--- src/rtl/vend_if.sv ---
// Vending controller bus: groups the customer/dispenser inputs and the status
// outputs of vend_ctrl.
//   master : drives coin, sel_valid, sel_item, cancel, disp_ack;
//            observes credit, disp_req, disp_item, chg_pulse, coin_reject,
//            sel_err, disp_fault, busy
//   slave  : the controller side (directions reversed)
interface vend_if #(
    parameter int CREDIT_W = 6
);
    logic [1:0]          coin;
    logic                sel_valid;
    logic [1:0]          sel_item;
    logic                cancel;
    logic                disp_ack;
    logic [CREDIT_W-1:0] credit;
    logic                disp_req;
    logic [1:0]          disp_item;
    logic                chg_pulse;
    logic                coin_reject;
    logic                sel_err;
    logic                disp_fault;
    logic                busy;

    modport master (
        output coin, sel_valid, sel_item, cancel, disp_ack,
        input  credit, disp_req, disp_item, chg_pulse, coin_reject,
               sel_err, disp_fault, busy
    );

    modport slave (
        input  coin, sel_valid, sel_item, cancel, disp_ack,
        output credit, disp_req, disp_item, chg_pulse, coin_reject,
               sel_err, disp_fault, busy
    );
endinterface

--- src/rtl/vend_ctrl.sv ---
// Vending machine controller: accumulates coin credit, dispenses a selected
// item when credit covers its price, and pays change back one unit per pulse.
//   clk  : system clock, all state changes on the rising edge
//   rst  : asynchronous active-low reset
//   bus  : vend_if slave (coin/selection/cancel/ack in; credit, dispense
//          request and event pulses out, all registered)
//
//   state      | meaning
//   -----------+------------------------------------------------------------
//   S_IDLE     | no credit, waiting for the first coin
//   S_CREDIT   | credit held, accepting coins / selection / cancel
//   S_DISPENSE | disp_req high, waiting for disp_ack or watchdog expiry
//   S_CHANGE   | returning remaining credit, one chg_pulse per unit
module vend_ctrl #(
    parameter int CREDIT_W   = 6,
    parameter int MAX_CREDIT = 40,
    parameter int PRICE0     = 3,
    parameter int PRICE1     = 4,
    parameter int PRICE2     = 5,
    parameter int PRICE3     = 6,
    parameter int TIMEOUT    = 1023
) (
    input  logic   clk,
    input  logic   rst,
    vend_if.slave  bus
);

    // The timer is loaded with TIMEOUT-1 and fires when it sits at zero on a
    // quiet cycle, i.e. on the TIMEOUT-th consecutive cycle without activity.
    localparam int TMR_W = (TIMEOUT < 2) ? 1 : $clog2(TIMEOUT);
    localparam logic [TMR_W-1:0] TMR_LOAD = TMR_W'(TIMEOUT - 1);
    localparam logic [CREDIT_W:0] MAX_SUM = (CREDIT_W + 1)'(MAX_CREDIT);

    typedef enum logic [1:0] {
        S_IDLE     = 2'd0,
        S_CREDIT   = 2'd1,
        S_DISPENSE = 2'd2,
        S_CHANGE   = 2'd3
    } state_t;

    state_t              state_q, state_d;
    logic [CREDIT_W-1:0] credit_q, credit_d;
    logic [TMR_W-1:0]    timer_q, timer_d;
    logic                disp_req_q, disp_req_d;
    logic [1:0]          disp_item_q, disp_item_d;
    logic                chg_q, chg_d;
    logic                rej_q, rej_d;
    logic                sel_err_q, sel_err_d;
    logic                fault_q, fault_d;
    logic                busy_q;
    logic                activity;

    logic [1:0]          coin_val;
    logic                coin_present;
    logic [CREDIT_W:0]   credit_sum;
    logic                coin_fits;
    logic [CREDIT_W-1:0] sel_price;
    logic [CREDIT_W-1:0] item_price;

    function automatic logic [CREDIT_W-1:0] price_of(input logic [1:0] item);
        case (item)
            2'd0:    return CREDIT_W'(PRICE0);
            2'd1:    return CREDIT_W'(PRICE1);
            2'd2:    return CREDIT_W'(PRICE2);
            default: return CREDIT_W'(PRICE3);
        endcase
    endfunction

    // Code 01 carries no value and is neither accepted nor rejected.
    always_comb begin
        case (bus.coin)
            2'b10:   coin_val = 2'd1;
            2'b11:   coin_val = 2'd2;
            default: coin_val = 2'd0;
        endcase
    end

    assign coin_present = (coin_val != 2'd0);
    // One extra bit so the over-limit test itself can never wrap.
    assign credit_sum   = {1'b0, credit_q} + (CREDIT_W + 1)'(coin_val);
    assign coin_fits    = (credit_sum <= MAX_SUM);
    assign sel_price    = price_of(bus.sel_item);
    assign item_price   = price_of(disp_item_q);

    always_comb begin
        state_d     = state_q;
        credit_d    = credit_q;
        timer_d     = timer_q;
        disp_req_d  = disp_req_q;
        disp_item_d = disp_item_q;
        chg_d       = 1'b0;
        rej_d       = 1'b0;
        sel_err_d   = 1'b0;
        fault_d     = 1'b0;
        activity    = 1'b0;

        case (state_q)
            S_IDLE: begin
                if (bus.sel_valid) begin
                    sel_err_d = 1'b1;
                end
                if (coin_present) begin
                    if (!bus.sel_valid && !bus.cancel && coin_fits) begin
                        credit_d = credit_sum[CREDIT_W-1:0];
                        state_d  = S_CREDIT;
                    end else begin
                        rej_d = 1'b1;
                    end
                end
            end

            S_CREDIT: begin
                if (bus.cancel) begin
                    rej_d   = coin_present;
                    state_d = S_CHANGE;
                end else if (bus.sel_valid) begin
                    rej_d    = coin_present;
                    activity = 1'b1;
                    if (credit_q >= sel_price) begin
                        credit_d    = credit_q - sel_price;
                        disp_item_d = bus.sel_item;
                        disp_req_d  = 1'b1;
                        state_d     = S_DISPENSE;
                    end else begin
                        sel_err_d = 1'b1;
                    end
                end else if (coin_present && coin_fits) begin
                    credit_d = credit_sum[CREDIT_W-1:0];
                    activity = 1'b1;
                end else begin
                    // A rejected coin does not count as activity.
                    rej_d = coin_present;
                    if (timer_q == '0) begin
                        state_d = S_CHANGE;
                    end else begin
                        timer_d = timer_q - 1'b1;
                    end
                end
            end

            S_DISPENSE: begin
                rej_d = coin_present;
                if (bus.disp_ack) begin
                    disp_req_d = 1'b0;
                    state_d    = (credit_q != '0) ? S_CHANGE : S_IDLE;
                end else if (timer_q == '0) begin
                    // Dispenser never answered: refund the item price.
                    fault_d    = 1'b1;
                    credit_d   = credit_q + item_price;
                    disp_req_d = 1'b0;
                    state_d    = S_CHANGE;
                end else begin
                    timer_d = timer_q - 1'b1;
                end
            end

            S_CHANGE: begin
                rej_d = coin_present;
                // Pulse high then low per unit; leave once credit is gone.
                if (credit_q == '0) begin
                    state_d = S_IDLE;
                end else if (!chg_q) begin
                    chg_d    = 1'b1;
                    credit_d = credit_q - 1'b1;
                end
            end

            default: begin
                state_d = S_IDLE;
            end
        endcase

        if (activity || (state_d != state_q)) begin
            timer_d = TMR_LOAD;
        end
    end

    always_ff @(posedge clk or negedge rst) begin
        if (!rst) begin
            state_q     <= S_IDLE;
            credit_q    <= '0;
            timer_q     <= '0;
            disp_req_q  <= 1'b0;
            disp_item_q <= 2'd0;
            chg_q       <= 1'b0;
            rej_q       <= 1'b0;
            sel_err_q   <= 1'b0;
            fault_q     <= 1'b0;
            busy_q      <= 1'b0;
        end else begin
            state_q     <= state_d;
            credit_q    <= credit_d;
            timer_q     <= timer_d;
            disp_req_q  <= disp_req_d;
            disp_item_q <= disp_item_d;
            chg_q       <= chg_d;
            rej_q       <= rej_d;
            sel_err_q   <= sel_err_d;
            fault_q     <= fault_d;
            busy_q      <= (state_d == S_DISPENSE) || (state_d == S_CHANGE);
        end
    end

    assign bus.credit      = credit_q;
    assign bus.disp_req    = disp_req_q;
    assign bus.disp_item   = disp_item_q;
    assign bus.chg_pulse   = chg_q;
    assign bus.coin_reject = rej_q;
    assign bus.sel_err     = sel_err_q;
    assign bus.disp_fault  = fault_q;
    assign bus.busy        = busy_q;

endmodule
--- src/flat_wrapper.sv ---
// flat-port wrapper written by rule: the top's interface ports become plain ports
module vend_ctrl_flat 
#(
    parameter int CREDIT_W   = 6,
    parameter int MAX_CREDIT = 40,
    parameter int PRICE0     = 3,
    parameter int PRICE1     = 4,
    parameter int PRICE2     = 5,
    parameter int PRICE3     = 6,
    parameter int TIMEOUT    = 1023
)
  (clk, rst, bus_coin, bus_sel_valid, bus_sel_item, bus_cancel, bus_disp_ack, bus_credit, bus_disp_req, bus_disp_item, bus_chg_pulse, bus_coin_reject, bus_sel_err, bus_disp_fault, bus_busy);
  vend_if #(.CREDIT_W(CREDIT_W)) bus_i ();
  input  logic clk;
  input  logic rst;
  input wire logic [$bits(bus_i.coin)-1:0] bus_coin;
  input wire logic [$bits(bus_i.sel_valid)-1:0] bus_sel_valid;
  input wire logic [$bits(bus_i.sel_item)-1:0] bus_sel_item;
  input wire logic [$bits(bus_i.cancel)-1:0] bus_cancel;
  input wire logic [$bits(bus_i.disp_ack)-1:0] bus_disp_ack;
  output wire logic [$bits(bus_i.credit)-1:0] bus_credit;
  output wire logic [$bits(bus_i.disp_req)-1:0] bus_disp_req;
  output wire logic [$bits(bus_i.disp_item)-1:0] bus_disp_item;
  output wire logic [$bits(bus_i.chg_pulse)-1:0] bus_chg_pulse;
  output wire logic [$bits(bus_i.coin_reject)-1:0] bus_coin_reject;
  output wire logic [$bits(bus_i.sel_err)-1:0] bus_sel_err;
  output wire logic [$bits(bus_i.disp_fault)-1:0] bus_disp_fault;
  output wire logic [$bits(bus_i.busy)-1:0] bus_busy;
  assign bus_i.coin = bus_coin;
  assign bus_i.sel_valid = bus_sel_valid;
  assign bus_i.sel_item = bus_sel_item;
  assign bus_i.cancel = bus_cancel;
  assign bus_i.disp_ack = bus_disp_ack;
  assign bus_credit = bus_i.credit;
  assign bus_disp_req = bus_i.disp_req;
  assign bus_disp_item = bus_i.disp_item;
  assign bus_chg_pulse = bus_i.chg_pulse;
  assign bus_coin_reject = bus_i.coin_reject;
  assign bus_sel_err = bus_i.sel_err;
  assign bus_disp_fault = bus_i.disp_fault;
  assign bus_busy = bus_i.busy;
  vend_ctrl #(.CREDIT_W(CREDIT_W), .MAX_CREDIT(MAX_CREDIT), .PRICE0(PRICE0), .PRICE1(PRICE1), .PRICE2(PRICE2), .PRICE3(PRICE3), .TIMEOUT(TIMEOUT)) u_core (.clk(clk), .rst(rst), .bus(bus_i));
endmodule
--- config.mk ---
export PLATFORM = asap7
export DESIGN_NAME = vend_ctrl_flat
export DESIGN_NICKNAME = d
export VERILOG_FILES = /design/src/rtl/vend_if.sv /design/src/rtl/vend_ctrl.sv /design/src/flat_wrapper.sv
export SDC_FILE = /design/constraint.sdc
export NUM_CORES = 1
export LEC_CHECK = 0
export BUFFER_PORTS_ARGS = -buffer_cell BUFx2_ASAP7_75t_R
export CORE_MARGIN = 0.75
export CORE_UTILIZATION = 29
export CORNER = BC
export CTS_CLUSTER_SIZE = 24
export DETAILED_ROUTE_END_ITERATION = 10
export PLACE_DENSITY = 0.57
export SLEW_MARGIN = 20
export SYNTH_ARGS = -nofsm -noshare
export SYNTH_HDL_FRONTEND = slang
export SYNTH_SLANG_ARGS = --single-unit
export TNS_END_PERCENT = 30
--- constraint.sdc ---
# times in ps, capacitances in fF
create_clock -name clk -period 290 [get_ports clk]
set_clock_uncertainty 5 [all_clocks]
set_input_delay 29 -clock clk [delete_from_list [all_inputs] [get_ports clk]]
set_output_delay 29 -clock clk [all_outputs]
set_load 2 [all_outputs]
# Word level (Yosys, flattened, before mapping)
# Cells that the tools add are included.
[word_totals] reg_bits=26 latchBits=0 ramBits=0 rom_bits=0 inputBits=9 output_inout_bits=14 wordCells=126 mem_count=0
[classes] n_addsub=5 n_mul=0 div=0 n_lt_le_gt_ge=2 n_eq_ne=28 n_shift=0 n_mux=59 bitwise=1 n_reduce_logical=21
[op_table] cell="two-way mux 10 bit" count=6
[op_table] cell="two-way mux 6 bit" count=10
[op_table] cell="two-way mux 1 bit" count=24
[op_table] cell="one-hot mux 6 bit (4 select lines)" count=1
[op_table] cell="two-way mux 2 bit" count=10
[op_table] cell="one-hot mux 10 bit (2 select lines)" count=1
[op_table] cell="!= test 3 x 2 -> 1 bit (second input constant)" count=6
[op_table] cell="one-hot mux 3 bit (3 select lines)" count=2
[op_table] cell="equality test 2 bit (second input constant)" count=8
[op_table] cell="zero test 10 bit" count=1
[op_table] cell="!= test 2 bit (second input constant)" count=5
[op_table] cell="AND reduction 5 bit" count=2
[op_table] cell="subtractor 10 x 1 -> 10 bit (second input constant)" count=1
[op_table] cell="AND reduction 9 bit" count=1
[op_table] cell="!= test 2 x 1 -> 1 bit (second input constant)" count=4
[op_table] cell="one-hot mux 2 bit (4 select lines)" count=1
[op_table] cell="adder 6 x 2 -> 7 bit" count=1
[op_table] cell="less-or-equal comparator 7 x 6 -> 1 bit (second input constant)" count=1
[op_table] cell="adder 6 x 3 -> 6 bit" count=1
[op_table] cell="equality test 2 x 1 -> 1 bit (second input constant)" count=3
[op_table] cell=">= comparator 6 x 3 -> 1 bit" count=1
[op_table] cell="zero test 2 bit" count=3
[op_table] cell="zero test 6 bit" count=1
[op_table] cell="nonzero test 6 bit" count=1
[op_table] cell="other kinds (15)" count=21

# Logic depth before layout (Yosys ltp)
[depth] word_depth=13 mapped_depth=14 mapped_depth_nobuf=12

# Worst setup path after synthesis
# Ideal clock, no wire load.
[synth_path] path_kind="reg2reg" from="register u_core.state_q[0]" to="register u_core.credit_q[5], in the netlist u_core.bus.credit[5]" setup_ps=8.5 arrival_ps=323.1 required_time_ps=276.5 slack_ps=-46.6 stages_incl_launch_ff=15 path_buffers=2 synth_period_minus_slack_ps=336.6 cell_sequence="DFFASRHQNx1 BUFx2 BUFx2 NOR2x1 OA21x2 FAx1 INVx1 FAx1 FAx1 FAx1 XOR2x2 NAND2x1 AND4x1 AND4x1 AOI211x1"
[synth_via] elab_chain_len=3 word_cells_on_any_way=15 cone_classes="eq/ne (12); mux (1); reduce/logical (2)"
[synth_lines] element="from (decl)" line_no="vend_ctrl.sv:41" text="state_t state_q, state_d;"
[synth_lines] element="from (signal assigned)" line_no="vend_ctrl.sv:191" text="state_q <= state_d;"
[synth_lines] element="equality test 2 x 1 -> 1 bit (tied with other cells)" line_no="vend_ctrl.sv:97" text="case (state_q)"
[synth_lines] element="!= test 3 x 2 -> 1 bit (no source line) (tied with other cells)"
[synth_lines] element="AND reduction 9 bit (no source line)"
[synth_lines] element="to (signal assigned)" line_no="vend_ctrl.sv:192" text="credit_q <= credit_d;"
[synth_lines] element="to (decl)" line_no="vend_ctrl.sv:42" text="logic [CREDIT_W-1:0] credit_q, credit_d;"
# Several ways; a longest one is shown, not always the timed one.
# A chain may end at the register's enable or synchronous reset.

# Worst setup path in the final report
# Ends and elaborated chain as after synthesis.

==> impl_metrics.env <==
export IMPL_status="complete, no violations"
export IMPL_avgSynthCellArea_sq_um=0.1350
export IMPL_grtUsagem2_pct=13.82
export IMPL_synth_commonest_cells="25 x DFFASRHQNx1, 25 x INVx1, 17 x AND3x1, 15 x AO21x1, 12 x AND4x1"
export IMPL_vias=2229
export IMPL_routed_via_density=6.297
export IMPL_coreArea_sq_um=102.5
export IMPL_dp_hpwl_um=471.6
export IMPL_place_area_sq_um=35.59
export IMPL_netlist_area_leader_share_pct=30.79
export IMPL_fmaxAchievable_mhz=3507
export IMPL_yosysWarnings=1
export IMPL_tightest_slew_ps=84.27
export IMPL_post_place_ws_ps=6.511
export IMPL_seq_area_sq_um=9.477
export IMPL_syn2layout_area_growth_pct=17.34
export IMPL_clk_pin_slew_ps=34
export IMPL_power_leakage_nw=21.58
export IMPL_synth_compound_area_share_pct=19.80
export IMPL_drtPass1Iterations=2
export IMPL_antenna_cells=0
export IMPL_portBuffers=22
export IMPL_crit_chain="NOR2x2 > OA21x2 > FAx1 > INVx1 > FAx1 > FAx1 > FAx1 > XOR2x2 > NAND2x1 > AND4x1 > AND4x1 > AOI211x1"
export IMPL_relSlewSlack_pct=73.66
export IMPL_finalMaxSlewViolations=0
export IMPL_multi_input_area_sq_um=18.82
export IMPL_cp_top_family="adder cells"
export IMPL_track_usage_pct=5.574
export IMPL_synth_xor_area_share_pct=7.816
export IMPL_htreeDepth=1
export IMPL_crit_buf_inv=1
export IMPL_crit_top_cell="FAx1"
export IMPL_clk_path_buf_depth=2
export IMPL_critPathKind="reg2reg"
export IMPL_syn_inst=228
export IMPL_die_area_sq_um=139.3
export IMPL_cts_resized=0
export IMPL_num_fill_cells=523
export IMPL_max_cap_violations=0
export IMPL_power_mw=1.048
export IMPL_drtIter0Drc=64
export IMPL_yosysTopAreaCell="DFFASRHQNx1"
export IMPL_synth_comb_area_leader="simple AND/OR/NAND/NOR gates"
export IMPL_synth_seq_cells=25
export IMPL_cpMaxStageDelayCell="DFFASRHQNx1"
export IMPL_setup_tns_final_ps=0
export IMPL_cts_setup_buffers=0
export IMPL_grt_max_degree=26
export IMPL_period_minus_slack_ps=285.2
export IMPL_start_util_pct=30.03
export IMPL_cts_made_buffers=3
export IMPL_io_pins=23
export IMPL_overflow=0
export IMPL_post_route_period_util_pct=98.33
export IMPL_die_x_um=11.80
export IMPL_drc_errors=0
export IMPL_yosysUniqueCellTypes=36
export IMPL_synth_area_sq_um=30.78
export IMPL_path_max_fanout=4
export IMPL_gp_congestion=0.5806
export IMPL_gr_usage_m4_pct=1.222
export IMPL_setup_ws_ps=4.839
export IMPL_synthSimpleGateAreaFrac_pct=30.70
export IMPL_finalHoldViolCount=0
export IMPL_clk_latency_ps=38
export IMPL_async_flop_share_pct=100.0
export IMPL_cts_tree="built"
export IMPL_use_m3_pct=10.77
export IMPL_grt_pass1_wl_um=996
export IMPL_die_h_um=11.80
export IMPL_layout_nets=294
export IMPL_avgRoutedWirePerCell_um=1.740
export IMPL_cp_end_kind="flip-flop"
export IMPL_finalWirelength_um=616
export IMPL_clockRootBuffer="BUFx2"
export IMPL_synth_area_leaders="DFFASRHQNx1 31%, XNOR2x2 5.7%, OR2x6 5.1%"
export IMPL_drive_gt1_share_pct=36.43
export IMPL_required_ps=318
export IMPL_hold_path_class="in2async"
export IMPL_slowest_delay_ps=53
export IMPL_start_kind="flip-flop"
export IMPL_irDropWorstVdd_uv=5332
export IMPL_top_usage_layer="M2"
export IMPL_ys_seq_area_share_pct=30.79
export IMPL_arrival_ps=313
export IMPL_ys_flop_type="DFFASRHQNx1"
export IMPL_cellPowerDensity_nw_per_um2=29030
export IMPL_yosys_area_share_adder_pct=2.653
export IMPL_rsz0062_at_grt="yes"
export IMPL_grt_pass1_vias=2021
export IMPL_design_area_sq_um=36.11
export IMPL_rows=37
export IMPL_cts_sinks=25
export IMPL_setup_viol=0
export IMPL_postRouteAntennaNets=0
[cells in the final DEF, fill, tap and decap left out, types with 2 or more instances in the layout]
cell         count
BUFx2           26
INVx1           25
DFFASRHQNx1     25
TIEHIx1         25
AND3x1          17
AO21x1          15
BUFx3           14
AND4x1          12
OR3x1           11
XNOR2x2         11
AND2x2          10
NAND2x1          9
OA21x2           9
OR2x6            9
NOR2x1           8
AO221x1          5
AND5x1           4
OR4x1            4
AOI21x1          4
OR2x2            4
OA211x2          4
XOR2x2           4
FAx1             4
OAI22x1          3
INVx2            2
AOI211x1         2
AO211x2          2
AO21x2           2
OAI21x1          2
[what timing repair did]
| item | 4_1_cts | 5_1_grt |
|---|---|---|
| setup endpoints to repair | 0 | 1 |
| hold buffers | 1 | 0 |
| endpoints found under the hold margin | 25 | 0 |
[flip-flops by register name, summed over array words and instances, names as in the netlist]
| register | count |
|---|---|
| u_core.bus.disp_fault | 1 |
| u_core.bus.disp_req | 1 |
| u_core.bus.busy | 1 |
| u_core.bus.chg_pulse | 1 |
| u_core.timer_q | 10 |
| u_core.state_q | 1 |
| u_core.bus.credit | 6 |
| u_core.bus.sel_err | 1 |
| u_core.bus.disp_item | 2 |
| u_core.bus.coin_reject | 1 |
[metal layers]
| metal | wire [um] | vias up |
|---|---|---|
| M7 | 0 | - |
| M6 | 0 | 0 |
| M5 | 12 | 0 |
| M4 | 40 | 13 |
| M3 | 297 | 94 |
| M2 | 265 | 1256 |
| M1 | - | 866 |
[cells by family after synthesis]
logic type | after synthesis
AND/OR/NAND/NOR | 92
AO/OA/AOI/OAI | 51
buffers and inverters | 40
flip-flops | 25
XOR/XNOR | 15
adder cells (fa/ha/maj) | 4
other | 1
[area by class of cell]
class	count	area share [%]
sequential	25	26.24
inverter	27	3.351
timing repair buffer	37	8.034
multi-input combinational	162	52.12
tie	25	3.028
clock buffer	4	1.252
tap	74	5.975
[worst register-to-register path: stages (launching register included)]
cell and delay (ps):
DFFASRHQNx1 53, NOR2x2 15, OA21x2 20, FAx1 15
INVx1 14, FAx1 23, FAx1 26, FAx1 23
XOR2x2 25, NAND2x1 8, AND4x1 22, AND4x1 22
AOI211x1 8
[per-stage QoR]
step,instances,utilization (%),hold slack [ps]
3_3_place_gp,349,34.72,36.54
6_report,354,35.23,2.639
4_1_cts,354,35.23,2.049
2_1_floorplan,252,-,7.097
5_1_grt,354,35.23,1.305
3_5_place_dp,349,34.72,36.01
[path summary, 6_finish.rpt]
check | startpoint | endpoint | slack [ps] | depth (start not counted)
worst max-delay path | u_core.state_q[0] | u_core.bus.credit[5] | 5 | 12
worst min-delay path | rst | u_core.timer_q[7] | 3 | 2
worst max register to register | u_core.state_q[0] | u_core.bus.credit[5] | 5 | 12
worst min register to register | u_core.bus.disp_req | u_core.bus.disp_req | 37 | 1
max in group asynchronous | rst | u_core.bus.credit[2] | 255 | 2
min in group clk | bus_sel_valid | u_core.bus.sel_err | 3 | 2
[report_power, final]
part | internal [mW] | leakage (nW) | total (mW) | switching, mW
sequential | 0.197 | 3.05 | 0.253 | 0.0566
combinational | 0.377 | 18.2 | 0.716 | 0.338
clock | 0.0378 | 0.359 | 0.0794 | 0.0417
No activity file was read; power rests on OpenSTA's default activity.
